### src/rtl/ps2_kbd_receiver.sv
// ps2_kbd_receiver
//   Receives PS/2 keyboard frames clocked by the device and presents each good
//   byte on a parallel bus with a one-cycle strobe. Both PS/2 lines are
//   synchronised, ps2c is de-glitched, frames are checked for odd parity and
//   stop bit, and stalled partial frames are dropped after a timeout.
//
// Ports
//   clk        in   system clock, rising-edge
//   rst        in   asynchronous active-high reset
//   ps2c       in   PS/2 clock from device (async, idle high)
//   ps2d       in   PS/2 data from device (async, idle high)
//   ready      out  one-cycle strobe: data holds a freshly received byte
//   data       out  last good byte, held between strobes
//   frame_err  out  one-cycle strobe: frame failed parity or stop check
module ps2_kbd_receiver #(
    parameter int unsigned FILTER_LEN  = 8,
    parameter int unsigned TIMEOUT_CYC = 200000
) (
    input  logic       clk,
    input  logic       rst,
    input  logic       ps2c,
    input  logic       ps2d,
    output logic       ready,
    output logic [7:0] data,
    output logic       frame_err
);

    localparam int unsigned FCW = (FILTER_LEN > 2) ? $clog2(FILTER_LEN) : 1;
    localparam int unsigned TCW = (TIMEOUT_CYC > 2) ? $clog2(TIMEOUT_CYC) : 1;

    localparam logic [FCW-1:0] FiltLast = FCW'(FILTER_LEN - 1);
    localparam logic [TCW-1:0] ToLast   = TCW'(TIMEOUT_CYC - 1);

    localparam logic [1:0] StIdle  = 2'd0;
    localparam logic [1:0] StRecv  = 2'd1;
    localparam logic [1:0] StCheck = 2'd2;

    // Synchronisers
    logic           c_s1_q, c_s2_q, d_s1_q, d_s2_q;
    // Clock filter
    logic           fc_q, fc_d;
    logic [FCW-1:0] filt_cnt_q, filt_cnt_d;
    logic           fe_q, fe_d;
    // Frame state
    logic [1:0]     state_q, state_d;
    logic [3:0]     bitcnt_q, bitcnt_d;
    // sr[9] = stop, sr[8] = parity, sr[7:0] = byte once all bits are in
    logic [9:0]     sr_q, sr_d;
    logic [TCW-1:0] to_cnt_q, to_cnt_d;
    // Outputs
    logic           ready_q, ready_d;
    logic [7:0]     data_q, data_d;
    logic           err_q, err_d;

    always_ff @(posedge clk or posedge rst) begin
        if (rst) begin
            c_s1_q <= 1'b1;
            c_s2_q <= 1'b1;
            d_s1_q <= 1'b1;
            d_s2_q <= 1'b1;
        end else begin
            c_s1_q <= ps2c;
            c_s2_q <= c_s1_q;
            d_s1_q <= ps2d;
            d_s2_q <= d_s1_q;
        end
    end

    // fc follows the synced clock only after FILTER_LEN consecutive samples
    // disagree with it; any agreeing sample restarts the run.
    always_comb begin
        fc_d       = fc_q;
        filt_cnt_d = '0;
        if (c_s2_q != fc_q) begin
            if (filt_cnt_q == FiltLast) begin
                fc_d = c_s2_q;
            end else begin
                filt_cnt_d = filt_cnt_q + 1'b1;
            end
        end
        fe_d = fc_q & ~fc_d;
    end

    always_ff @(posedge clk or posedge rst) begin
        if (rst) begin
            fc_q       <= 1'b1;
            filt_cnt_q <= '0;
            fe_q       <= 1'b0;
        end else begin
            fc_q       <= fc_d;
            filt_cnt_q <= filt_cnt_d;
            fe_q       <= fe_d;
        end
    end

    always_comb begin
        state_d  = state_q;
        bitcnt_d = bitcnt_q;
        sr_d     = sr_q;
        to_cnt_d = '0;
        ready_d  = 1'b0;
        err_d    = 1'b0;
        data_d   = data_q;
        unique case (state_q)
            StIdle: begin
                bitcnt_d = 4'd0;
                if (fe_q && !d_s2_q) begin
                    state_d  = StRecv;
                    bitcnt_d = 4'd1;
                end
            end
            StRecv: begin
                if (fe_q) begin
                    sr_d     = {d_s2_q, sr_q[9:1]};
                    bitcnt_d = bitcnt_q + 4'd1;
                    if (bitcnt_q == 4'd10) begin
                        state_d = StCheck;
                    end
                end else if (to_cnt_q == ToLast) begin
                    state_d  = StIdle;
                    bitcnt_d = 4'd0;
                end else begin
                    to_cnt_d = to_cnt_q + 1'b1;
                end
            end
            StCheck: begin
                if ((^sr_q[8:0]) && sr_q[9]) begin
                    ready_d = 1'b1;
                    data_d  = sr_q[7:0];
                end else begin
                    err_d = 1'b1;
                end
                state_d  = StIdle;
                bitcnt_d = 4'd0;
            end
            default: begin
                state_d  = StIdle;
                bitcnt_d = 4'd0;
            end
        endcase
    end

    always_ff @(posedge clk or posedge rst) begin
        if (rst) begin
            state_q  <= StIdle;
            bitcnt_q <= 4'd0;
            sr_q     <= '0;
            to_cnt_q <= '0;
            ready_q  <= 1'b0;
            data_q   <= 8'h00;
            err_q    <= 1'b0;
        end else begin
            state_q  <= state_d;
            bitcnt_q <= bitcnt_d;
            sr_q     <= sr_d;
            to_cnt_q <= to_cnt_d;
            ready_q  <= ready_d;
            data_q   <= data_d;
            err_q    <= err_d;
        end
    end

    assign ready     = ready_q;
    assign data      = data_q;
    assign frame_err = err_q;

endmodule

### config.mk
export PLATFORM = asap7
export DESIGN_NAME = ps2_kbd_receiver
export DESIGN_NICKNAME = d
export VERILOG_FILES = /design/src/rtl/ps2_kbd_receiver.sv
export SDC_FILE = /design/constraint.sdc
export NUM_CORES = 1
export LEC_CHECK = 0
export ABC_AREA = 1
export BUFFER_PORTS_ARGS = -buffer_cell BUFx3_ASAP7_75t_R
export CAP_MARGIN = 20
export CORE_ASPECT_RATIO = 1.1
export CORE_MARGIN = 1
export CORE_UTILIZATION = 61
export CORNER = TC
export DETAILED_ROUTE_END_ITERATION = 12
export GPL_TIMING_DRIVEN = 0
export HOLD_SLACK_MARGIN = 3.0
export PLACE_DENSITY_LB_ADDON = 0.05
export SYNTH_ARGS = -nofsm -noshare
export SYNTH_HDL_FRONTEND = slang
export SYNTH_SLANG_ARGS = --single-unit
### constraint.sdc
# times in ps, capacitances in fF
create_clock -name clk -period 310 [get_ports clk]
set_clock_uncertainty 20 [all_clocks]
set_input_delay 0 -clock clk [delete_from_list [all_inputs] [get_ports clk]]
set_output_delay 0 -clock clk [all_outputs]
set_load 2 [all_outputs]
* After elaboration in Yosys (flattened, before gate mapping)
Cells that the tools add are included.
** Word-level totals
- Flip-flop bits (word level) :: 53
- Input bits :: 4
- Output and inout bits :: 10
- Word-level logic and storage cells :: 56
** Cells by class
- $add $sub $neg :: 3
- Equality and inequality tests :: 9
- Mux-type cells :: 20
- Bitwise logic cells :: 2
- Reductions and logical operators :: 8
** Operator list (count)
- $mux 18 :: 3
- $add 18x1->18 const B :: 1
- $eq 18x18->1 const B :: 1
- $reduce_xor 9->1 :: 1
- $mux 2 :: 4
- $mux 4 :: 2
- $pmux 4 s2 :: 1
- $mux 1 :: 7
- $mux 3 :: 2
- $ne 3x3->1 const B :: 2
- $add 4x1->4 const B :: 1
- $eq 4x4->1 const B :: 1
- $pmux 2 s2 :: 1
- $reduce_and 2->1 :: 2
- $add 3x1->3 const B :: 1
- $eq 3x3->1 const B :: 1
- $reduce_and 3->1 :: 1
- $eq 2x1->1 const B :: 1
- $eq 2x2->1 const B :: 1
- $logic_and 1x1->1 :: 2
- $logic_not 2->1 :: 1
- $ne 2x2->1 const B :: 1
- $and 1x1->1 :: 1
- $logic_not 1->1 :: 1
- other kinds (2) :: 2

* Depth between registers and ports, before layout
Gate-level depths: netlist of the first run.
- Word-level depth :: 5
- Gate-level depth with buffers :: 8
- Gate-level depth less buffers :: 8

* Worst setup path after synthesis of the first run
Ideal clock, no wire load.
- Path kind :: reg-to-reg
- Start :: reg sr_q[2]
- End :: reg data_q[0], in the netlist data[0]
- Setup time :: 23.1 ps
- Data arrival time :: 253.5 ps
- Data required time :: 266.9 ps
- Path slack :: 13.4 ps
- Cell stages (with the launch flop) :: 8
- Path buffers :: 0
- Period minus slack after synthesis :: 296.6 ps
- Cells stage by stage :: DFFASRHQNx1 > XOR2x1 > NOR2x1 > OAI21x1 > AOI21x1 > OAI21x1 > OAI21x1 > NAND2x2
** Between the ends
- Cells in the longest elaborated chain, start to end :: 3
** Ends and longest elaborated chain
- start, declared :: RTL line 48 : logic [9:0] sr_q, sr_d;
- start signal, assigned :: RTL line 155 : sr_q <= sr_d;
- $reduce_xor 9->1 :: RTL line 127 : if ((^sr_q[8:0]) && sr_q[9]) begin
- $logic_and 1x1->1 :: RTL line 127
- $reduce_and 2->1 (no source line)
- end signal, assigned :: RTL line 158 : data_q <= data_d;
- end, declared :: RTL line 52 : logic [7:0] data_q, data_d;
Every way passes these cells.
A chain may end at the register's enable or synchronous reset.

* Final worst setup path of the first run
- Start :: reg to_cnt_q[1]
- End :: reg to_cnt_q[13]
** Between the ends
- Cells in the longest elaborated chain, start to end :: 4
- Elaborated cells on any way between the ends :: 5
- Classes of those cells :: add/sub (1); eq/ne (1); mux (3)
** Ends and longest elaborated chain
- start, declared :: RTL line 49 : logic [TCW-1:0] to_cnt_q, to_cnt_d;
- start signal, assigned :: RTL line 156 : to_cnt_q <= to_cnt_d;
- $add 18x1->18 or $eq 18x18->1 (tied branches) :: RTL line 123, 119
- $mux 18 * :: RTL line 119 : end else if (to_cnt_q == ToLast) begin
- $mux 18 * :: RTL line 113 : if (fe_q) begin
- $mux 18 * :: RTL line 104 : unique case (state_q)
- named net to_cnt_d[13] :: RTL line 49
The timed path passes the listed nets; every way through them passes the cells marked *.

==> results.cfg, run 1 <==
[timing]
rsz0062_at_grt = true
fmax_mhz = 3298
hold_ws_ps = 13.55
fin_crit_ps = 303.2
maxSlewViolCount = 0
setup_violations = 0
timing.slew.headroom_pct = 64.12
finalHoldViolCount = 0
tightest_slew_ps = 114.8
min_period_over_period_pct = 97.82

[synthesis]
synth_seq_cells = 53
synth-seq-area-share_pct = 48.38
synth.largest_area_cell = DFFASRHQNx1
synth.avg_cell_area_um2 = 0.1427
netlist_top_cells_area = DFFASRHQNx1 48%, NOR2x1 7.4%, INVx1 6.0%, NAND2x1 4.8%, AO21x1 4.4%
synthFlopType = DFFASRHQNx1
synth_common_cells = 57 x INVx1, 53 x DFFASRHQNx1, 35 x NOR2x1
syn-cell-area_um2 = 41.52
synth_top_area_share_pct = 48.38
synth_cell_types = 28
yosys_warnings = 1
synthArstFlopShare_pct = 100.0
synth.most_common_cell = INVx1
syn_inst = 291

[final_layout]
postLayoutCellArea_um2 = 50.43
fin_util_pct = 76.95
diodes = 0
syn2layout_area_growth_pct = 21.45
drive_gt1_share_pct = 24.30
nNetsFinal = 399

[worst_setup_path]
path_max_fanout = 9
critPathCaptureType = flip-flop
arrival_ps = 325
cp_slowest_cell = DFFASRHQNx1
slowest_delay_ps = 77
cp_num_buf_inv = 1
worstReg2RegStart = to_cnt_q[1]
crit_required_ps = 331
path_cells = NOR2x2 > AND3x2 > AND3x4 > NAND2x2 > NAND2x2 > BUFx3 > AO21x1 > NOR2x1
crit_family = simple AND/OR/NAND/NOR gates
crit_path_start_kind = flip-flop
worstSetupPathType = reg2reg
worst_path_most_repeated_cell = NAND2x2
crit_start = to_cnt_q[1]

[clock_network]
cts_buffers = 5
htree_levels = 2
clockBufferDepth = 2
cts_tree = done
clk_pin_slew_ps = 44
insertion_delay_ps = 58
cts_root_buf = BUFx2
clock_sinks = 53

[global_route]
grt.overflow.total = 0
grt_usage_pct = 7.295
m4_usage_pct = 2.110
grt_pass1_wl_mm = 1.019
first_global_vias = 2379
m2_usage_pct = 15.75
grt_max_degree = 22
grt-busiest-layer = M3
use_m3_pct = 15.95

[power_and_ir_drop]
p_leak_uw = 0.03847
power_density_nw_per_um2 = 5154
peakVddDrop_mv = 1.681
power_uw = 259.9

[routing]
avgRoutedWirePerCell_um = 1.311
vias_per_cell = 5.663
dr.pass1.iters = 3
drc = 0
vias = 2588
drtIter0Drc = 20
drt-total-wl_um = 599
ant_nets = 0

[place]
place_congestion = 0.5528
io_buffers = 13
dp_hpwl_um = 436.9
dpl-instance-area_um2 = 47.28

[die]
rows = 31
ios = 14
core_area_um2 = 65.54
die_width_um = 9.866
die_h_um = 10.65
dieArea_um2 = 105.1
start_util_pct = 63.36

[worst_hold_path]
hold_class = in2async

[run]
maxCapViolCount = 0

[status]
status = finished clean
## sequential cells by signal, indices dropped and copies added (netlist names), 2 cells and up
name,cells
state_q,2
sr_q,10
data,8
filt_cnt_q,3
bitcnt_q,4
to_cnt_q,18
## worst paths after layout
path	endpoint	slack [ps]	cells after the start
setup / recovery	to_cnt_q[13]	7	8
hold / removal	to_cnt_q[4]	14	7
setup reg to reg	to_cnt_q[13]	7	8
hold reg to reg	c_s2_q	26	1
max in group asynchronous	c_s1_q	147	9
min in group clk	c_s1_q	15	7
## worst min-delay path: stages
cell and delay [ps]:
BUFx2 15, BUFx2 17, BUFx2 17, BUFx3 16, BUFx2 18, INVx2 6
BUFx2 41
## metrics by stage
step           std cells  setup TNS [ps]  setup WS [ps]
2_1_floorplan        343               0          13.42
3_3_place_gp         418          -54.53         -8.335
3_5_place_dp         420          -65.55         -9.191
4_1_cts              447               0         0.2214
5_1_grt              457          -6.846         -3.200
6_report             457               0          6.753
## cell usage in the layout, fill, tap and decap left out, drive strengths merged
cell and count:
AND2 9, AND3 22, AND4 4, AO21 21, AO32 2, AOI21 5, BUF 55, DFFASRHQN 53
INV 61, NAND2 33, NAND3 10, NOR2 36, NOR3 1, OA21 2, OAI21 14, OAI22 1
OR3 1, TIEHI 53, XNOR2 3, XOR2 9
## repair_timing
| item | 4_1_cts | 5_1_grt |
|---|---|---|
| setup buffers | 3 | 10 |
| resized for setup | 0 | 4 |
| endpoints found under the hold margin | 55 | 0 |
| pin swaps | 1 | 2 |
| setup endpoints to repair | 9 | 12 |
| gates cloned | 0 | 0 |
| hold buffers | 17 | 0 |
## area by class of cell
type | instances | area, um2
sequential | 53 | 20.09
multi-input combinational | 173 | 18.36
fill | 339 | 15.10
timing repair buffer | 45 | 4.097
inverter | 60 | 2.756
tie | 53 | 2.318
tap | 62 | 1.808
clock buffer | 6 | 0.5686
buffer | 4 | 0.3645
clock inverter | 1 | 0.07290
## layer usage
layer  up-vias  wire length, um
M7           -                0
M6           0                0
M5           0                7
M4           7               48
M3         111              321
M2        1419              221
M1        1051                -
## cells by family (layout without fill, tap and decap cells)
group / count (synthesis) / after routing / synth area share [%]
other: 1 / 53 / 0.1053
AOI/OAI and AO/OA: 45 / 45 / 11.17
buffers and inverters: 64 / 116 / 7.303
xor gates and xnor gates: 12 / 12 / 4.670
and+or+nand+nor: 116 / 116 / 28.37
DFF: 53 / 53 / 48.38
## where the power goes
part           switching, uW  leakage, uW  internal, uW
clock                   60.5     0.000725          31.5
combinational           19.8       0.0301          16.9
sequential              5.73      0.00764           126
total                   86.0       0.0385           174
(Power assumes the default switching activity.)
==> inputs of run 2 (changes only) <==
--- a/config.mk
+++ b/config.mk
@@ -16,6 +16,7 @@
 export GPL_TIMING_DRIVEN = 0
 export HOLD_SLACK_MARGIN = 3.0
 export PLACE_DENSITY_LB_ADDON = 0.05
+export SETUP_SLACK_MARGIN = 20.0
 export SYNTH_ARGS = -nofsm -noshare
 export SYNTH_HDL_FRONTEND = slang
 export SYNTH_SLANG_ARGS = --single-unit
==> run 2 against run 1 <==
Non-clock buffer count rose by 10; sequential share of layout area fell by 1.2 points; critical path type unchanged; critical endpoint is now data[7]; clock-buffer cell count did not move.
==> results.cfg, run 2 (synthesis gave the netlist of run 1 again) <==
[worst_setup_path]
critPathCaptureType = flip-flop
path_max_fanout = 9
worstReg2RegStart = sr_q[0]
crit_required_ps = 331
r2r_slack_ps = 6
crit_path_start_kind = flip-flop
arrival_ps = 326
worstSetupPathType = reg2reg
crit_start = sr_q[0]

[timing]
fin_crit_ps = 304.4
min_period_over_period_pct = 98.20
fmax_mhz = 3285
setup_slack_ps = 5.580
timing.slew.headroom_pct = 64.19
maxSlewViolCount = 0
finalHoldViolCount = 0
rsz0062_at_grt = true
tightest_slew_ps = 114.6
hold_ws_ps = 13.64
setup_violations = 0

[routing]
drc = 0
drtIter0Drc = 87
wl_m2_um = 239
ant_nets = 0
avgRoutedWirePerCell_um = 1.413
vias_per_cell = 5.730
vias = 2693
dr.pass1.iters = 3
m3_length_um = 373
drt-total-wl_um = 664
dr_wl_m4_um = 43

[power_and_ir_drop]
peakVddDrop_mv = 2.155
p_leak_uw = 0.04129
power_density_nw_per_um2 = 4935
power_uw = 256.5

[final_layout]
drive_gt1_share_pct = 28.43
nNetsFinal = 411
diodes = 0
final_cell_mix = 54 x INVx1, 53 x DFFASRHQNx1, 53 x TIEHIx1
seqCellArea_um2 = 20.09
largest_reg_flops = 18
final_common_cell = INVx1
syn2layout_area_growth_pct = 25.18
fin_util_pct = 79.31
fin_cells = 470
top_register = to_cnt_q
multi_input_area_um2 = 19.03
fillers = 337

[place]
place_ws_ps = -10.31
io_buffers = 13
place_congestion = 0.5414
dp_cells = 419
dp_hpwl_um = 442

[global_route]
first_global_vias = 2596
grt_max_degree = 32
grt_pass1_wl_mm = 1.113
grt_usage_pct = 7.937
grt.overflow.total = 0

[die]
start_util_pct = 63.36
die_h_um = 10.65
core_area_um2 = 65.54
die_width_um = 9.866
dieArea_um2 = 105.1
rows = 31
ios = 14

[clock_network]
clk_pin_slew_ps = 48
cts_buffers = 5
cts_root_buf = BUFx2
insertion_delay_ps = 59
htree_levels = 2
clock_sinks = 53
cts_tree = done
clockBufferDepth = 2

[worst_hold_path]
hold_class = in2reg
hp-start = ps2d

[status]
status = finished clean

[run]
maxCapViolCount = 0
[run 2: critical path, cell delays in order, from the launching register on]
cell,delay (ps)
DFFASRHQNx1,81
XOR2x2,51
NAND2x1,13
AOI21x1,20
NOR3x1,23
OAI21x1,18
BUFx6f,24
OAI21x1,17
NAND2x2,16
[run 2: through the flow]
step,TNS [ps],area [um2]
finish,0,51.98
global route,-0.6909,51.98
CTS,0,50.62
detailed placement,-72.99,47.08
global placement,-33.29,46.74
floorplan,0,43.80
[run 2: layer usage]
metal	share of wire [%]	track usage, %
M2	36	17.23
M3	56	17.81
M4	6.5	1.880
M5	1.2	1.462
M6	0	0
M7	0	0
[run 2: worst paths after layout]
| path | to | cells after the start |
|---|---|---|
| max reg2reg | data[7] | 8 |
| min | d_s1_q | 7 |
| max in group asynchronous | fc_q | 8 |
| max | data[7] | 8 |
| min reg2reg | c_s2_q | 1 |
| min in group asynchronous | to_cnt_q[2] | 8 |
[run 2: report_power, final]
| part | leakage [uW] | internal, uW | switching [uW] | total (uW) |
|---|---|---|---|---|
| Combinational | 0.0330 | 16.4 | 20.5 | 36.9 |
| Sequential | 0.00764 | 125 | 5.77 | 131 |
| Clock | 0.000614 | 23.4 | 64.9 | 88.3 |
[run 2: what timing repair did]
| action | in CTS | in global routing |
|---|---|---|
| setup buffers | 15 | 8 |
| endpoints found under the hold margin | 55 | 0 |
| cloned | 2 | 0 |
| resized for setup | 3 | 10 |
| setup endpoints to repair | 27 | 22 |
| pin swaps | 4 | 5 |
| hold buffers | 18 | 0 |
[run 2: cell type report]
| class | count | share of cell area [%] |
|---|---|---|
| clock buffer | 6 | 0.8415 |
| buffer | 4 | 0.7013 |
| clock inverter | 2 | 0.3366 |
| multi-input combinational | 174 | 36.61 |
| timing repair buffer | 55 | 9.425 |
| sequential | 53 | 38.65 |
| tap | 62 | 3.478 |
| tie | 53 | 4.460 |
| timing repair inverter | 1 | 0.1683 |
| inverter | 60 | 5.330 |
==> inputs of run 3 (changes only) <==
--- a/config.mk
+++ b/config.mk
@@ -13,7 +13,6 @@
 export CORE_UTILIZATION = 61
 export CORNER = TC
 export DETAILED_ROUTE_END_ITERATION = 12
-export GPL_TIMING_DRIVEN = 0
 export HOLD_SLACK_MARGIN = 3.0
 export PLACE_DENSITY_LB_ADDON = 0.05
 export SETUP_SLACK_MARGIN = 20.0
==> run 3 against run 2 <==
Routed wire length is 3.9% lower; non-clock buffer count decreased by 1; core utilization is 0.42 points lower; global-route usage decreased by 0.077 points; design area is 0.53% lower; sequential cell count unchanged; via count is 1.4% lower; worst setup slack improved by 6.4 ps; first-iteration DRC count decreased by 44%; clock-buffer cell count rose by 1; sequential power hardly changed; highest routed layer unchanged.
==> results.cfg, run 3 (synthesis gave the netlist of run 1 again) <==
[worst_setup_path]
r2r_slack_ps = 12
arrival_ps = 320
critPathCaptureType = flip-flop
crit_required_ps = 332
worstSetupPathType = reg2reg
path_max_fanout = 5
crit_path_start_kind = flip-flop

[place]
place_ws_ps = -0.1244
dp_hpwl_um = 440.8
place_congestion = 0.5185
io_buffers = 13
dp_cells = 429
dpl-instance-area_um2 = 47.82

[routing]
drtIter0Drc = 49
dr.pass1.iters = 3
m3_length_um = 353
dr_wl_m4_um = 43
avgRoutedWirePerCell_um = 1.357
ant_nets = 0
vias = 2655
vias_per_cell = 5.649
drt-total-wl_um = 638
wl_m2_um = 234
drc = 0

[die]
start_util_pct = 63.36
rows = 31
dieArea_um2 = 105.1
core_area_um2 = 65.54
die_h_um = 10.65
die_width_um = 9.866
ios = 14

[status]
status = finished clean

[timing]
tightest_slew_ps = 135.9
min_period_over_period_pct = 96.15
fmax_mhz = 3355
finalHoldViolCount = 0
maxSlewViolCount = 0
fin_crit_ps = 298.1
setup_slack_ps = 11.94
timing.slew.headroom_pct = 57.53
finalSetupTns_ps = 0
rsz0062_at_grt = true
setup_violations = 0

[run]
maxCapViolCount = 0

[clock_network]
cts_tree = done
clockBufferDepth = 2
cts_root_buf = BUFx2
cts_buffers = 5
insertion_delay_ps = 58
clk_pin_slew_ps = 46
clock_sinks = 53
htree_levels = 2

[global_route]
grt_max_degree = 32
grt_usage_pct = 7.860
grt.overflow.total = 0
grt_pass1_wl_mm = 1.080
first_global_vias = 2516

[final_layout]
final_cell_mix = 55 x INVx1, 53 x DFFASRHQNx1, 53 x TIEHIx1
diodes = 0
syn2layout_area_growth_pct = 24.51
fin_util_pct = 78.89
fillers = 311
drive_gt1_share_pct = 27.94
largest_reg_flops = 18
fin_cells = 470
nNetsFinal = 411
top_register = to_cnt_q
postLayoutCellArea_um2 = 51.70
final_common_cell = INVx1

[power_and_ir_drop]
power_density_nw_per_um2 = 5028
p_leak_uw = 0.04084
peakVddDrop_mv = 2.265

[worst_hold_path]
hold_class = in2async
[run 3: changes by cell type in the layout (fill, tap and decap cells not counted), sizes merged]
cell	change
INV	-1
OAI21	+1
[run 3: where the power goes]
part	total [uW]	internal, uW	leakage, uW	switching (uW)
Sequential	131	126	0.00764	5.89
Clock	93.6	31.9	0.000725	61.7
Combinational	35.0	15.2	0.0325	19.7
Total	260	173	0.0408	87.3
[run 3: cell type report]
cell class / count / area, um2 / share of cell area, %
clock inverters: 1 / 0.07290 / 0.1410
flip-flops and latches: 53 / 20.09 / 38.86
repair inverters: 1 / 0.08748 / 0.1692
clock buffers: 7 / 0.6124 / 1.184
tie cells: 53 / 2.318 / 4.484
well taps: 62 / 1.808 / 3.497
inverters: 60 / 2.756 / 5.330
multi-input cells: 175 / 19.03 / 36.80
repair buffers: 58 / 4.928 / 9.532
[run 3: metal layers]
layer	share of wire, %	global-route usage, %
M2	37	16.31
M5	1.1	1.584
M7	0	0
M6	0	0
M4	6.7	1.956
M3	55	18.08
[run 3: critical path, stage by stage (launching register included)]
cell         delay [ps]
DFFASRHQNx1          78
XOR2x2               50
NOR2x1               17
OAI21x1              22
AOI21x1              22
OAI21x1              35
OAI21x1              21
NAND2x2              15
[run 3: what timing repair did]
item / in CTS / in global routing
cloned: 3 / 0
pin swaps: 3 / 7
setup buffers: 3 / 9
gates resized for setup: 0 / 9
setup endpoints to repair: 19 / 18
hold buffers: 18 / 0
hold endpoints to repair: 38 / 0
[run 3: final timing paths]
kind / to / cells after the start / from
max reg2reg: data[5] / 7 / sr_q[0]
min in group clk: c_s1_q / 7 / ps2c
min reg2reg: c_s2_q / 1 / c_s1_q
max: data[5] / 7 / sr_q[0]
min: d_s1_q / 7 / rst
max in group asynchronous: sr_q[1] / 8 / rst
[run 3: stage by stage]
stage | hold WS (ps) | power, uW
2_1_floorplan | -30.38 | 162.3
6_report | 11.92 | 259.9
3_5_place_dp | -15.92 | 166.7
5_1_grt | 12.53 | 268.3
3_3_place_gp | -15.95 | 165.9
4_1_cts | 8.835 | 260.5
